--- src/rtl/encoder_serial_n.sv ---
// rtl/encoder_serial_n.sv - serial multi-hot encoder, one set-bit index per beat, highest first
// Optional popcount output on cnt when ENCODER_SERIAL_COUNT_EN is defined.
module encoder_serial_n #(
  parameter int N = 8,
  parameter int W = $clog2(N)
) (
  input  logic         clk,
  input  logic         rst,
  input  logic         in_valid,
  output logic         in_ready,
  input  logic [N-1:0] i,
  output logic         out_valid,
  input  logic         out_ready,
  output logic [W-1:0] o,
  output logic         o_none,
  output logic         o_last
`ifdef ENCODER_SERIAL_COUNT_EN
  ,
  output logic [W:0]   cnt
`endif
);

  typedef enum logic {IDLE, EMIT} state_t;

  state_t       state_q, state_d;
  logic [N-1:0] pend_q, pend_d;
  logic [N-1:0] clr_mask;
  logic [W-1:0] top_idx;
  logic         pend_zero;
  logic         pend_one;
  logic         emit;

  // Priority scan: later (higher) set bits overwrite earlier ones.
  always_comb begin
    top_idx = '0;
    for (int k = 0; k < N; k++) begin
      if (pend_q[k]) top_idx = W'(k);
    end
  end

  assign pend_zero = (pend_q == '0);
  assign pend_one  = !pend_zero && ((pend_q & (pend_q - N'(1))) == '0);
  assign emit      = (state_q == EMIT);

  assign out_valid = emit;
  assign in_ready  = (state_q == IDLE) && !rst;
  assign o         = emit ? top_idx : '0;
  assign o_none    = emit && pend_zero;
  assign o_last    = emit && (pend_zero || pend_one);

  always_comb begin
    state_d           = state_q;
    pend_d            = pend_q;
    clr_mask          = '0;
    clr_mask[top_idx] = 1'b1;
    case (state_q)
      IDLE: begin
        if (in_valid) begin
          pend_d  = i;
          state_d = EMIT;
        end
      end
      EMIT: begin
        if (out_ready) begin
          pend_d = pend_q & ~clr_mask;
          if (o_last) state_d = IDLE;
        end
      end
      default: state_d = IDLE;
    endcase
  end

`ifdef ENCODER_SERIAL_COUNT_EN
  logic [W:0] cnt_q, cnt_d;
  logic [W:0] pop;

  always_comb begin
    pop = '0;
    for (int k = 0; k < N; k++) begin
      pop = pop + (W+1)'(i[k]);
    end
    cnt_d = cnt_q;
    if (state_q == IDLE && in_valid) cnt_d = pop;
  end

  assign cnt = cnt_q;

  always_ff @(posedge clk) begin
    if (rst) cnt_q <= '0;
    else     cnt_q <= cnt_d;
  end
`endif

  always_ff @(posedge clk) begin
    if (rst) begin
      state_q <= IDLE;
      pend_q  <= '0;
    end else begin
      state_q <= state_d;
      pend_q  <= pend_d;
    end
  end

endmodule
--- config.mk ---
export PLATFORM = asap7
export DESIGN_NAME = encoder_serial_n
export DESIGN_NICKNAME = d
export VERILOG_FILES = /design/src/rtl/encoder_serial_n.sv
export SDC_FILE = /design/constraint.sdc
export NUM_CORES = 1
export LEC_CHECK = 0
export BUFFER_PORTS_ARGS = -buffer_cell BUFx2_ASAP7_75t_R
export CORE_MARGIN = 2.5
export CORE_UTILIZATION = 46
export CORNER = BC
export DETAILED_ROUTE_END_ITERATION = 8
export PLACE_DENSITY = 0.73
export SETUP_SLACK_MARGIN = 10.0
export SLEW_MARGIN = 20
export SYNTH_ARGS = -nofsm -noshare
export SYNTH_HDL_FRONTEND = slang
export SYNTH_SLANG_ARGS = --single-unit
--- constraint.sdc ---
# times in ps, capacitances in fF
create_clock -name clk -period 158 [get_ports clk]
set_input_delay 7.9 -clock clk [delete_from_list [all_inputs] [get_ports clk]]
set_output_delay 7.9 -clock clk [all_outputs]
set_load 10 [all_outputs]
After elaboration in Yosys (flattened, before gate mapping)
Cells that the tools add are included.
W data, S select, Z words.
{"block": "totals", "regBits": 9, "input_bits": 12, "output_inout_bits": 7, "wordCells": 39}
{"block": "classes", "add_sub_neg": 1, "order_cmp": 2, "eq_ne": 2, "n_mux": 17, "bitwise": 4, "n_reduce_logical": 11}
{"cell": "$and A8 B8 Y8", "count": 2}
{"cell": "$logic_not A8 Y1", "count": 2}
{"cell": "$mux W8", "count": 2}
{"cell": "$pmux W8 S2", "count": 1}
{"cell": "$mux W3", "count": 5}
{"cell": "$not A8 Y8", "count": 1}
{"cell": "$sub A8 B1 Y8 const B", "count": 1}
{"cell": "$logic_and A1 B1 Y1", "count": 5}
{"cell": "$mux W1", "count": 5}
{"cell": "$lt A3 B4 Y1 const B", "count": 1}
{"cell": "$mux W2", "count": 2}
{"cell": "$ne A2 B2 Y1 const B", "count": 2}
{"cell": "$demux W1 S3", "count": 1}
{"cell": "$ge A3 B1 Y1 const B", "count": 1}
{"cell": "$logic_not A1 Y1", "count": 2}
{"cell": "$pmux W1 S2", "count": 1}
{"cell": "$reduce_and A2 Y1", "count": 1}
{"cell": "$logic_or A1 B1 Y1", "count": 1}
{"cell": "$not A1 Y1", "count": 1}

Depth between registers and ports, before layout
Gate-level depths: netlist of the first run.
{"block": "depth", "ltp_word": 15, "mapped_depth": 6, "depth_no_buf": 4}

Worst setup path before layout of the first run
Ideal clock, no wire load.
{"block": "synth_timing", "path_kind": "reg2reg", "start": "register pend_q[4]", "end": "register state_q (netlist: out_valid)", "setup_ps": 12.9, "arrival_ps": 159.8, "required_time_ps": 145.1, "setup_slack_ps": -14.7, "stages_incl_launch_ff": 5, "path_buffers": 0, "period_less_slack_ps": 172.7, "path_cell_list": "DFFHQNx1 -> AND4x2 -> OA21x2 -> AND4x2 -> AOI221x1"}
{"block": "synth_via", "elab_chain_cells": 9}
{"item": "start: declaration", "line": "26", "text": "logic [N-1:0] pend_q, pend_d;"}
{"item": "start signal: assignment", "line": "100", "text": "pend_q <= pend_d;"}
{"item": "$sub A8 B1 Y8", "line": "42", "text": "assign pend_one = !pend_zero && ((pend_q & (pend_q - N'(1))) == '0);"}
{"item": "$and A8 B8 Y8", "line": "42"}
{"item": "$logic_not A8 Y1", "line": "42"}
{"item": "$logic_and A1 B1 Y1", "line": "42"}
{"item": "$logic_or A1 B1 Y1 (*)", "line": "49", "text": "assign o_last = emit && (pend_zero || pend_one);"}
{"item": "$logic_and A1 B1 Y1 (*)", "line": "49"}
{"item": "via o_last", "line": "16", "text": "output logic o_last"}
{"item": "$mux W1 (*)", "line": "66", "text": "if (o_last) state_d = IDLE;"}
{"item": "$mux W1 (*)", "line": "64", "text": "if (out_ready) begin"}
{"item": "$pmux W1 S2 (*)", "line": "56", "text": "case (state_q)"}
{"item": "end signal: assignment", "line": "99", "text": "state_q <= state_d;"}
{"item": "end: declaration", "line": "25", "text": "state_t state_q, state_d;"}
The timed path passes the listed nets; every way through them passes the cells marked *.
A chain may end at the register's enable or synchronous reset.

Worst setup path after layout of the first run
{"block": "layout_timing", "start": "register pend_q[7]", "end": "output o_last"}
{"block": "layout_via", "elab_chain_cells": 6}
{"item": "$sub A8 B1 Y8", "line": "42"}
{"item": "$and A8 B8 Y8", "line": "42"}
{"item": "$logic_not A8 Y1", "line": "42"}
{"item": "$logic_and A1 B1 Y1", "line": "42"}
{"item": "$logic_or A1 B1 Y1 (*)", "line": "49"}
{"item": "$logic_and A1 B1 Y1 (*)", "line": "49"}
{"item": "end: declaration", "line": "16"}
Mark *: on every way between the ends. The rest lies on a longest branch, timed or not.

==> summary by stage, run 1 <==
Floorplanning
The cell row count is 15. The width of the chip is 9.397 um. The boundary pin count is 19.

In this run the vertical extent of the chip is 9.397 um. The total die area is 88.30 sq um. The core region is 17.50 sq um. The starting density of the core is 50.83%.

Place
Port buffering added 18 buffers. At the end of routability-driven placement, the weighted congestion stood at 0.4830. After legalization and detailed placement, the total HPWL measured 179.8 um.

Yosys
The synthesized netlist devotes 0% of its cell area to adder and majority cells. The combinational family with the most area after synthesis is simple AND/OR/NAND/NOR gates. The synthesis-stage register bit count is 9. After Yosys synthesis, XOR and XNOR cells account for 0% of the synthesized area. Sequential elements use 29.51% of the synthesized area. The most used flip-flop cell after synthesis is DFFHQNx1. The fraction of synthesis flops using an asynchronous set or reset pin is 0%. After technology mapping, the gate count stands at 71. The post-synthesis cell type count is 25.

The mean instance size in the synthesized netlist is 0.1253 sq um. The synthesized netlist devotes 30.16% of its cell area to compound gates. The net count of the mapped netlist is 83.

Summing the areas of all and, or, nand and nor instances in the mapped netlist gives 33.61% of the synthesized area. For this run, the number of Yosys warnings is 1. After synthesis the cells add up to 8.894 sq um.

Timing
The maximum clock skew at final layout is 1.281 ps. The final critical-path setup slack is -18.47 ps. The maximum achievable frequency is 5.667 GHz. The transition at the pin with the smallest max-transition slack is 35.77 ps.

Setup violations remaining at the end of the flow were counted as 5. Setup repair after global routing could not meet its margin everywhere. The final count of pins violating max slew came to 0.

The final period utilization is 111.7%. The final sum of negative setup slack is -50.03 ps. The worst pin sits at a relative slew slack of 88.82%. The number of hold violations in the final report is 0. The final critical path time including I/O delays and setup is 176.5 ps.

Clock network
The clock slew seen by the registers of the worst setup and hold paths is 14 ps. CTS built an H-tree with a depth of 1. Buffers inserted during clock tree synthesis total 3. The clock sink total is 9. At the later pin of the worst-skew pair, clock insertion delay measures 29 ps. TritonCTS built the clock tree. The maximum clock insertion buffer count is 2. The clock root buffer is BUFx2.

Global route
Global routing used 3.318% of the available tracks. Summed over all layers, the global routing overflow is 0. The number of global-route vias before repair came to 817. The first global-routing pass estimated 368 um of wire. Entering global routing, the biggest net connects 10 pins.

Detailed routing
The detailed router put a total of 101 um of wire on M2. In the routed layout, each cell is associated on average with a via count of 6.053. The M4 wire length is 36 um. The first detailed-routing pass ran for 2 iterations. The initial DRC count is 15. The routed wire length is 294 um. Wire segments on M3 add up to 142 um in the final route. The wire length per cell is 1.947 um.

The total DRC errors in the routed layout is 0. The number of routed nets with antenna violations is 0. Across all layers, the routed design uses 914 vias.

Setup path
The highest net fanout along the worst path is 4. The number of buffers and inverters on the critical path is 1. The worst setup path is launched from a flip-flop. The cell count of the worst reg-to-reg path is 6. Counting stages on the worst path, the most repeated cell is AND4x2.

On the critical path the largest part of the delay comes from simple AND/OR/NAND/NOR gates. The setup slack of the most critical reg-to-reg path is -2 ps. The startpoint identified for the worst register-to-register timing path is out_valid$_SDFF_PP0_. For the worst setup path, the data arrival time is 169 ps. STA puts the critical path data required time at 150 ps. The terminus of the critical flop-to-flop path is pend_q[2]$_SDFFE_PP0P_. The most critical setup path has its startpoint at pend_q[7]$_SDFFE_PP0P_. The critical-path cell with the highest stage delay is DFFHQNx1. In this design, the stage delay of the slowest critical-path cell is 46 ps. The capturing element type of the critical path is a primary output.

The category of the most critical setup path is flip-flop to primary output. Traced cell by cell, the critical path runs through AND4x2, OA21x2, AND4x2, BUFx6f.

Run
The max capacitance violation total is 0.

Hold path
The worst hold path was traced through 3 stages. The path class of the lowest-slack min-delay path is primary input to flip-flop. The worst hold path begins at i[0].

The destination of the worst hold path is pend_q[0]$_SDFFE_PP0P_.

Cells and area
The proportion of layout cells with a drive suffix above 1 is 64.46%. The layout has 62 filler cells. In the layout the commonest cells are 20 x BUFx2, 19 x BUFx3, 14 x BUFx6f, 8 x OA21x2, 8 x DFFHQNx1. Leaving out fill and tap cells, the most frequent cell in the layout is BUFx2.

The area growth from synthesis to layout is 73.60%. The net count of the finished layout is 134. The repair_antennas step left the layout with diodes totalling 0.

Run status
The run finished, with violations left. The checks that failed: setup timing.

Power
The static leakage power is 11.02 nW. For this design the ratio of total power to cell area is 21,130 nW/um^2. The post-layout total power is 0.3263 mW.

Across the VDD grid, the largest voltage drop is 7173 uV.
[registers in the layout, summed over array words and instances (netlist names)]
signal and count:
pend_q 8, out_valid 1
[report_power, final]
part | internal (mW) | total [mW] | switching (mW)
registers | 0.0932 | 0.0996 | 0.00639
logic | 0.0853 | 0.160 | 0.0751
clock network | 0.0335 | 0.0663 | 0.0328
[worst register-to-register path: stages (launching register included)]
cell and delay [ps]:
DFFHQNx1 49, INVx3 18, BUFx6f 17, BUFx6f 12, AND5x2 27, AOI211x1 17, OA21x2 20
[what timing repair did]
item                                   in CTS  in global routing
setup endpoints to repair                   6                 10
setup buffers                               6                 10
hold buffers                                4                  0
endpoints found under the hold margin       5                  0
resized for setup                          17                 18
pin swaps                                   2                 12
[Yosys cell counts (2+ instances only)]
cell	number	share of area, %
AND2x2	5	4.9
AND5x1	2	2.6
NOR2x1	5	4.9
AO21x1	4	3.9
AOI211x1	2	3.9
NAND2x1	4	3.9
AOI21x1	3	3.9
AND4x2	2	2.6
AND3x1	7	6.9
OR3x1	2	2.0
OA21x2	8	9.2
DFFHQNx1	9	30
BUFx2	3	2.5
INVx1	4	2.0
[layer usage]
metal  part of all wire [%]  vias up  GRT usage, %
M7                        0        -             0
M6                        0        0             0
M5                      4.4        0         1.673
M4                       12       15         1.977
M3                       48       63         6.062
M2                       34      476         6.577
M1                        -      360             -
[per-stage QoR]
stage	instances	area, sq um	utilization [%]	setup slack (ps)	hold WS, ps
final	151	15.44	88.25	-18.47	1.784
after global routing	151	15.44	88.25	-22.79	1.325
after global placement	127	11.85	67.75	7.210	25.99
after CTS	141	13.40	76.58	-16.89	0.9651
after floorplan	71	9.010	-	-9.364	13.06
after detailed placement	127	11.85	67.75	5.135	25.92
[cells by family after synthesis]
family | after synthesis
buffers and inverters | 9
DFF | 9
AOI/OAI and AO/OA | 22
and+or+nand+nor | 31
[layout make-up]
| class | instances | area (sq um) | area share [%] |
|---|---|---|---|
| Clock buffer | 4 | 0.2916 | 1.889 |
| Tap cell | 30 | 0.8748 | 5.666 |
| Sequential cell | 9 | 2.639 | 17.09 |
| Timing Repair Buffer | 50 | 5.132 | 33.24 |
| Inverter | 5 | 0.2479 | 1.605 |
| Multi-Input combinational cell | 53 | 6.255 | 40.51 |
[how the worst max path moves through the flow]
stage                                      end  slack [ps]  cells past startpoint
after floorplan           out_valid$_SDFF_PP0_          -9                      5
after global placement                  o_last           7                      4
after detailed placement                o_last           5                      4
after CTS                               o_last         -17                      4
after global routing                    o_last         -23                      4
final                                   o_last         -18                      4
Note: power is estimated with default switching activity, not from simulation.
==> inputs of run 2 (changes only) <==
Settings changed: CELL_PAD_IN_SITES_DETAIL_PLACEMENT set to 0, CELL_PAD_IN_SITES_GLOBAL_PLACEMENT set to 1, CORE_UTILIZATION 46 to 35, PLACE_DENSITY 0.73 to 0.72.
==> run 2 against run 1 <==
The run still ends with setup timing unresolved. First-iteration DRC count fell by 80%. Flip-flop and latch count stayed put. Routed wire length down 17%. Global-route usage down 0.27 points. Largest cell class unchanged. Cell count fell by 1.3%. Via count fell by 9.8%. Largest power group unchanged. Critical path type unchanged. Critical endpoint unchanged. Critical path depth did not move. Sequential share of layout area up 1.0 points.
==> summary by stage, run 2 (synthesis results as in run 1) <==
Setup path
The worst endpoint data arrival time is 165 ps (was 169 ps). The type of origin of the critical path is a flip-flop (unchanged). The category of the most critical setup path is flip-flop to primary output (unchanged).

The capturing element type of the critical path is a primary output (unchanged). The worst endpoint required time is 150 ps (about the same). The highest net fanout along the worst path is 3 (was 4).

Run status
Violated checks: setup timing (unchanged). Result of the run: finished, violations left (unchanged).

Power
The power density over cell area is 21,090 nW/um^2 (was 21,130 nW/um^2). The post-layout total power is 0.3088 mW (was 0.3263 mW). The worst supply voltage drop on vdd is 6843 uV (was 7173 uV). The static leakage power is 10.26 nW (was 11.02 nW).

Timing
The setup-violating endpoint count in the final report came to 4 (was 5). The final count of pins violating max slew is 0 (unchanged). The headroom to the max-slew limit is 88.92% (was 88.82%). The final critical-path setup slack is -14.89 ps (was -18.47 ps). Unrepaired setup endpoints after global routing: yes (unchanged).

The number of hold violations in the final report came to 0 (unchanged). The transition at the pin with the smallest max-transition slack is 35.46 ps (was 35.77 ps). The maximum achievable frequency came to 5.784 GHz (was 5.667 GHz). The final hold slack is 2.627 ps (was 1.784 ps). The maximum clock skew at final layout is 1.525 ps (was 1.281 ps). The final period utilization came to 109.4% (was 111.7%).

The final sum of negative setup slack was -40.90 ps (was -50.03 ps). The final critical path time including I/O delays and setup is 172.9 ps (was 176.5 ps).

Clock network
The H-tree level count came to 1 (unchanged). The insertion delay of the later-clocked pin in the worst-skew pair is 28 ps (was 29 ps). The CTS tree is done (unchanged). The clock slew seen by the registers of the worst setup and hold paths is 14 ps (about the same). The maximum clock insertion buffer count came to 2 (unchanged). The clock root buffer is BUFx2 (unchanged). The clock sink total is 9 (unchanged). The total CTS buffers is 3 (unchanged).

Place
The HPWL after detailed placement is 192.5 um (was 179.8 um). The final weighted congestion of routability-driven global placement was 0.4706 (was 0.4830). The count of input and output buffers was 18 (unchanged). The placed instance area is 11.88 sq um (was 11.85 sq um).

Cells and area
The filler cell count is 137 (was 62). The register area is 2.654 sq um (was 2.639 sq um). The final core utilization came to 64.19% (was 88.25%). The final non-filler cell area is 14.64 sq um (was 15.44 sq um).

The growth of design area from synthesis to finish was 64.59% (was 73.60%). Most frequent cells in the layout: 20 x BUFx2, 17 x BUFx3, 11 x BUFx6f, 8 x OA21x2 (was 20 x BUFx2, 19 x BUFx3, 14 x BUFx6f, 8 x OA21x2, 8 x DFFHQNx1). The count of antenna diodes in the layout is 0 (unchanged). The most common library cell in the layout ignoring fill and taps is BUFx2 (unchanged). The number of flip-flops under the largest register name came to 8 (unchanged). The final net count was 128 (was 134).

The proportion of layout cells with a drive suffix above 1 is 62.61% (was 64.46%). The multi-input logic area is 6.197 sq um (was 6.255 sq um). The register name with the most flops was pend_q (unchanged).

Floorplanning
The width of the chip is 10.04 um (was 9.397 um). The boundary pin count is 19 (unchanged). The core region area is 22.80 sq um (was 17.50 sq um). The total die area is 100.8 sq um (was 88.30 sq um).

The die height is 10.04 um (was 9.397 um). The cell row count is 17 (was 15). The starting density of the core was 39.00% (was 50.83%).

Global route
The M4 track demand over resource is 1.936% (was 1.977%). The maximum number of pins on one net before global-route repair is 9 (was 10). The M3 usage in global routing came to 5.419% (was 6.062%).

The global-route wire length before repair is 386 um (was 368 um). The most heavily used metal layer in global routing is M2 (unchanged). The total global routing track utilization came to 3.046% (was 3.318%). The total grt overflow was 0 (unchanged). The number of global-route vias before repair is 825 (was 817). The M2 usage was 6.122% (was 6.577%).

Detailed routing
The initial DRC count is 3 (was 15). The total DRC errors in the routed layout is 0 (unchanged). The detailed-router iteration count before antenna repair came to 4 (was 2). The routed wire length was 244 um (was 294 um). The number of routed nets with antenna violations is 0 (unchanged). The wire length per cell came to 1.638 um (was 1.947 um). The overall via count from detail_route was 824 (was 914). The number of vias per cell after detailed routing is 5.530 (was 6.053).

Hold path
The path class of the lowest-slack min-delay path is primary input to flip-flop (unchanged).

Run
The max capacitance violation total is 0 (unchanged).
## run 2: path summary, 6_finish.rpt
path | start | endpoint | slack, ps | cells past startpoint
worst max-delay path | pend_q[4]$_SDFFE_PP0P_ | o_last | -15 | 4
worst min-delay path | i[0] | pend_q[0]$_SDFFE_PP0P_ | 3 | 3
worst max register to register | pend_q[6]$_SDFFE_PP0P_ | pend_q[2]$_SDFFE_PP0P_ | 4 | 6
worst min register to register | pend_q[1]$_SDFFE_PP0P_ | pend_q[1]$_SDFFE_PP0P_ | 66 | 3
## run 2: worst max-delay path: stages, from the launching register on
cell	delay [ps]
DFFHQNx2	45
AND4x2	30
OA21x2	17
AND4x2	26
BUFx6f	17
## run 2: through the flow
step                      setup slack (ps)  std cells
after detailed placement             4.740        130
after global routing                -18.36        149
after floorplan                     -9.364         71
final                               -14.89        149
after global placement               6.087        130
after CTS                           -14.66        148
## run 2: timing repair
item                                    in CTS  in global routing
hold buffers                                 4                  0
setup buffers                               10                  1
resized for setup                           25                  4
endpoints found under the hold margin        4                  0
endpoints found under the setup margin       7                 11
pin swaps                                    7                  5
## run 2: report_power, final
group / internal [mW] / switching [mW] / total, mW
combinational: 0.0755 / 0.0701 / 0.146
sequential: 0.0935 / 0.00553 / 0.0991
clock: 0.0335 / 0.0306 / 0.0641
## run 2: final cells by class
cell class,instances,area share (%)
multi-input combinational,53,42.33
timing repair buffer,44,29.08
sequential,9,18.13
tap,34,6.773
clock buffer,4,1.992
inverter,5,1.693
## run 2: layer usage
layer | routed length, um | vias to the layer above | share of wire [%]
M1 | - | 348 | -
M2 | 95 | 427 | 39
M3 | 105 | 38 | 43
M4 | 26 | 11 | 11
M5 | 17 | 0 | 7.0
M6 | 0 | 0 | 0
M7 | 0 | - | 0
==> inputs of run 3 (changes only) <==
Settings changed: REMOVE_ABC_BUFFERS set to 1.
==> run 3 against run 2 <==
The run still ends with setup timing unresolved. Hold slack improved by 0.30 ps. First-iteration DRC count increased to 3.7 times the previous value. Register-to-register slack about the same. Via count increased by 2.1%. Non-clock buffer count increased by 3. Utilization decreased by 0.51 points. Combinational power decreased by 3%.
==> summary by stage, run 3 (synthesis results as in run 1) <==
Run status
Result of the run: finished, violations left (unchanged). Violated checks: setup timing (unchanged).

Detailed routing
The initial DRC count is 11 (was 3). The number of routed nets with antenna violations came to 0 (unchanged). The wire length per cell came to 1.566 um (was 1.638 um). The overall via count from detail_route came to 841 (was 824). The M4 wire length is 27 um (was 26 um). The wire length on M3 came to 109 um (was 105 um). The routed wire length is 238 um (was 244 um). The routed length on M2 is 86 um (was 95 um). The number of vias per cell after detailed routing was 5.533 (was 5.530). The total DRC errors in the routed layout came to 0 (unchanged). The detailed-router iteration count before antenna repair is 4 (unchanged).

Setup path
The largest incremental delay on the critical path is 46 ps (was 45 ps). The category of the most critical setup path is flip-flop to primary output (unchanged). The worst endpoint required time is 150 ps (about the same). The worst endpoint data arrival time is 168 ps (was 165 ps). The critical-path cell with the highest stage delay is DFFHQNx1 (was DFFHQNx2). The launching element of the worst setup path is pend_q[7]$_SDFFE_PP0P_ (was pend_q[4]$_SDFFE_PP0P_). The type of origin of the critical path is a flip-flop (unchanged). The capturing element type of the critical path is a primary output (unchanged). Worst-path cell chain: AND4x2, OA21x2, AND4x2, BUFx6f (unchanged). The reg-to-reg critical path startpoint is pend_q[7]$_SDFFE_PP0P_ (was pend_q[6]$_SDFFE_PP0P_). The most repeated library cell on the critical path is AND4x2 (unchanged). The highest net fanout along the worst path is 4 (was 3).

Cells and area
The proportion of layout cells with a drive suffix above 1 is 61.86% (was 62.61%). The count of antenna diodes in the layout is 0 (unchanged). The final net count was 131 (was 128). The growth of design area from synthesis to finish came to 63.28% (was 64.59%). The final core utilization is 63.68% (was 64.19%). The register name with the most flops was pend_q (unchanged). The most common library cell in the layout ignoring fill and taps is BUFx3 (was BUFx2).

Most frequent cells in the layout: 22 x BUFx3, 20 x BUFx2, 9 x DFFHQNx1, 9 x BUFx6f, 8 x OA21x2 (was 20 x BUFx2, 17 x BUFx3, 11 x BUFx6f, 8 x OA21x2). The number of flip-flops under the largest register name is 8 (unchanged).

Power
The part of the power in combinational logic is 46.4% (was 47.2%). The worst supply voltage drop on vdd is 7421 uV (was 6843 uV). The sequential cell fraction of total power came to 32.3% (was 32.1%). The switching power total is 0.1053 mW (was 0.1063 mW). The power density over cell area is 21,010 nW/um^2 (was 21,090 nW/um^2).

The post-layout total power is 0.3051 mW (was 0.3088 mW). The switching part of the total came to 34.52% (was 34.41%). The design internal power is 0.1998 mW (was 0.2025 mW).

The static leakage power was 10.21 nW (was 10.26 nW). The clock network fraction of total power is 21.3% (was 20.8%).

Timing
The setup-violating endpoint count in the final report is 5 (was 4). The final critical-path setup slack is -17.50 ps (was -14.89 ps). The final count of pins violating max slew is 0 (unchanged).

The headroom to the max-slew limit came to 89.05% (was 88.92%). Unrepaired setup endpoints after global routing: yes (unchanged). The final sum of negative setup slack is -40.55 ps (was -40.90 ps). The number of hold violations in the final report came to 0 (unchanged).

The maximum achievable frequency is 5.698 GHz (was 5.784 GHz). The final critical path time including I/O delays and setup is 175.5 ps (was 172.9 ps). The maximum clock skew at final layout is 1.498 ps (was 1.525 ps).

The final hold slack is 2.928 ps (was 2.627 ps). The transition at the pin with the smallest max-transition slack is 35.05 ps (was 35.46 ps). The final period utilization is 111.1% (was 109.4%).

Clock network
The maximum clock insertion buffer count is 2 (unchanged). The total CTS buffers is 3 (unchanged). The H-tree level count is 1 (unchanged). The clock slew seen by the registers of the worst setup and hold paths is 14 ps (about the same). The insertion delay of the later-clocked pin in the worst-skew pair is 29 ps (was 28 ps).

The clock root buffer is BUFx2 (unchanged). The clock sink total was 9 (unchanged). The CTS tree is done (unchanged).

Floorplanning
The boundary pin count is 19 (unchanged). The die height came to 10.04 um (unchanged). The starting density of the core is 39.00% (unchanged).

The cell row count is 17 (unchanged). The core region area was 22.80 sq um (unchanged). The width of the chip is 10.04 um (unchanged). The total die area is 100.8 sq um (unchanged).

Place
The pre-CTS setup slack was -1.710 ps (was 4.740 ps). The HPWL after detailed placement is 181.9 um (was 192.5 um). The final weighted congestion of routability-driven global placement came to 0.4708 (was 0.4706). The count of input and output buffers is 18 (unchanged).

Global route
The total global routing track utilization is 3.005% (was 3.046%). The total grt overflow is 0 (unchanged). The global-route wire length before repair is 380 um (was 386 um). The maximum number of pins on one net before global-route repair came to 11 (was 9). The number of global-route vias before repair is 825 (unchanged).

Hold path
The path class of the lowest-slack min-delay path is primary input to flip-flop (unchanged). The launch instance of the worst min-delay path is i[6] (was i[0]).

Run
The max capacitance violation total is 0 (unchanged).
run 3: cell count changes in the layout (fill, tap and decap cells not counted):
cell,change
BUFx3,+5
BUFx6f,-2
DFFHQNx1,+2
DFFHQNx2,-2
INVx2,+2
AND2x2,+1
AND2x4,-1
AND5x1,+1
AND5x2,-1
INVx1,-1
INVx3,-1
run 3: final timing paths:
check | end | slack, ps | cells after the start
min | pend_q[6]$_SDFFE_PP0P_ | 3 | 3
max reg2reg | pend_q[2]$_SDFFE_PP0P_ | 3 | 6
max | o_last | -17 | 4
min reg2reg | out_valid$_SDFF_PP0_ | 63 | 2
run 3: routing by layer:
layer	GRT usage, %	up-vias	part of all wire, %
M1	-	354	-
M2	5.609	448	36
M3	5.175	31	46
M4	1.775	8	11
M5	2.364	0	6.3
M6	0	0	0
M7	0	-	0
run 3: repair_timing:
action,in CTS,in global routing
setup buffers,9,3
pin swaps,5,11
endpoints found under the hold margin,5,0
resized for setup,17,8
setup endpoints to repair,5,9
hold buffers,4,0
run 3: area by class of cell:
class	instances	area, sq um
Tap cell	34	0.9914
Sequential cell	9	2.624
Multi-Input combinational cell	53	5.963
Inverter	5	0.2479
Clock buffer	4	0.2916
Fill cell	129	8.281
Timing Repair Buffer	47	4.403
run 3: power by group through the flow:
stage / logic (mW) / registers (mW) / clock network [mW]
after detailed placement: 0.112 / 0.101 / 0
after global placement: 0.112 / 0.101 / 0
after CTS: 0.135 / 0.0983 / 0.0654
after global routing: 0.147 / 0.0987 / 0.0685
final: 0.142 / 0.0985 / 0.0649
after floorplan: 0.0683 / 0.106 / 0
run 3: worst max-delay path: cells and delay by family, from the launching register on:
kind	cells	cell delay [ps]
simple gates	2	57
buf+inv	1	17
flops	1	46
compound gates	1	17
run 3: stage by stage:
stage / cell area [sq um] / std cells
global route: 14.52 / 152
global placement: 12.20 / 134
CTS: 14.01 / 151
detailed placement: 12.20 / 134
floorplan: 8.529 / 67
finish: 14.52 / 152
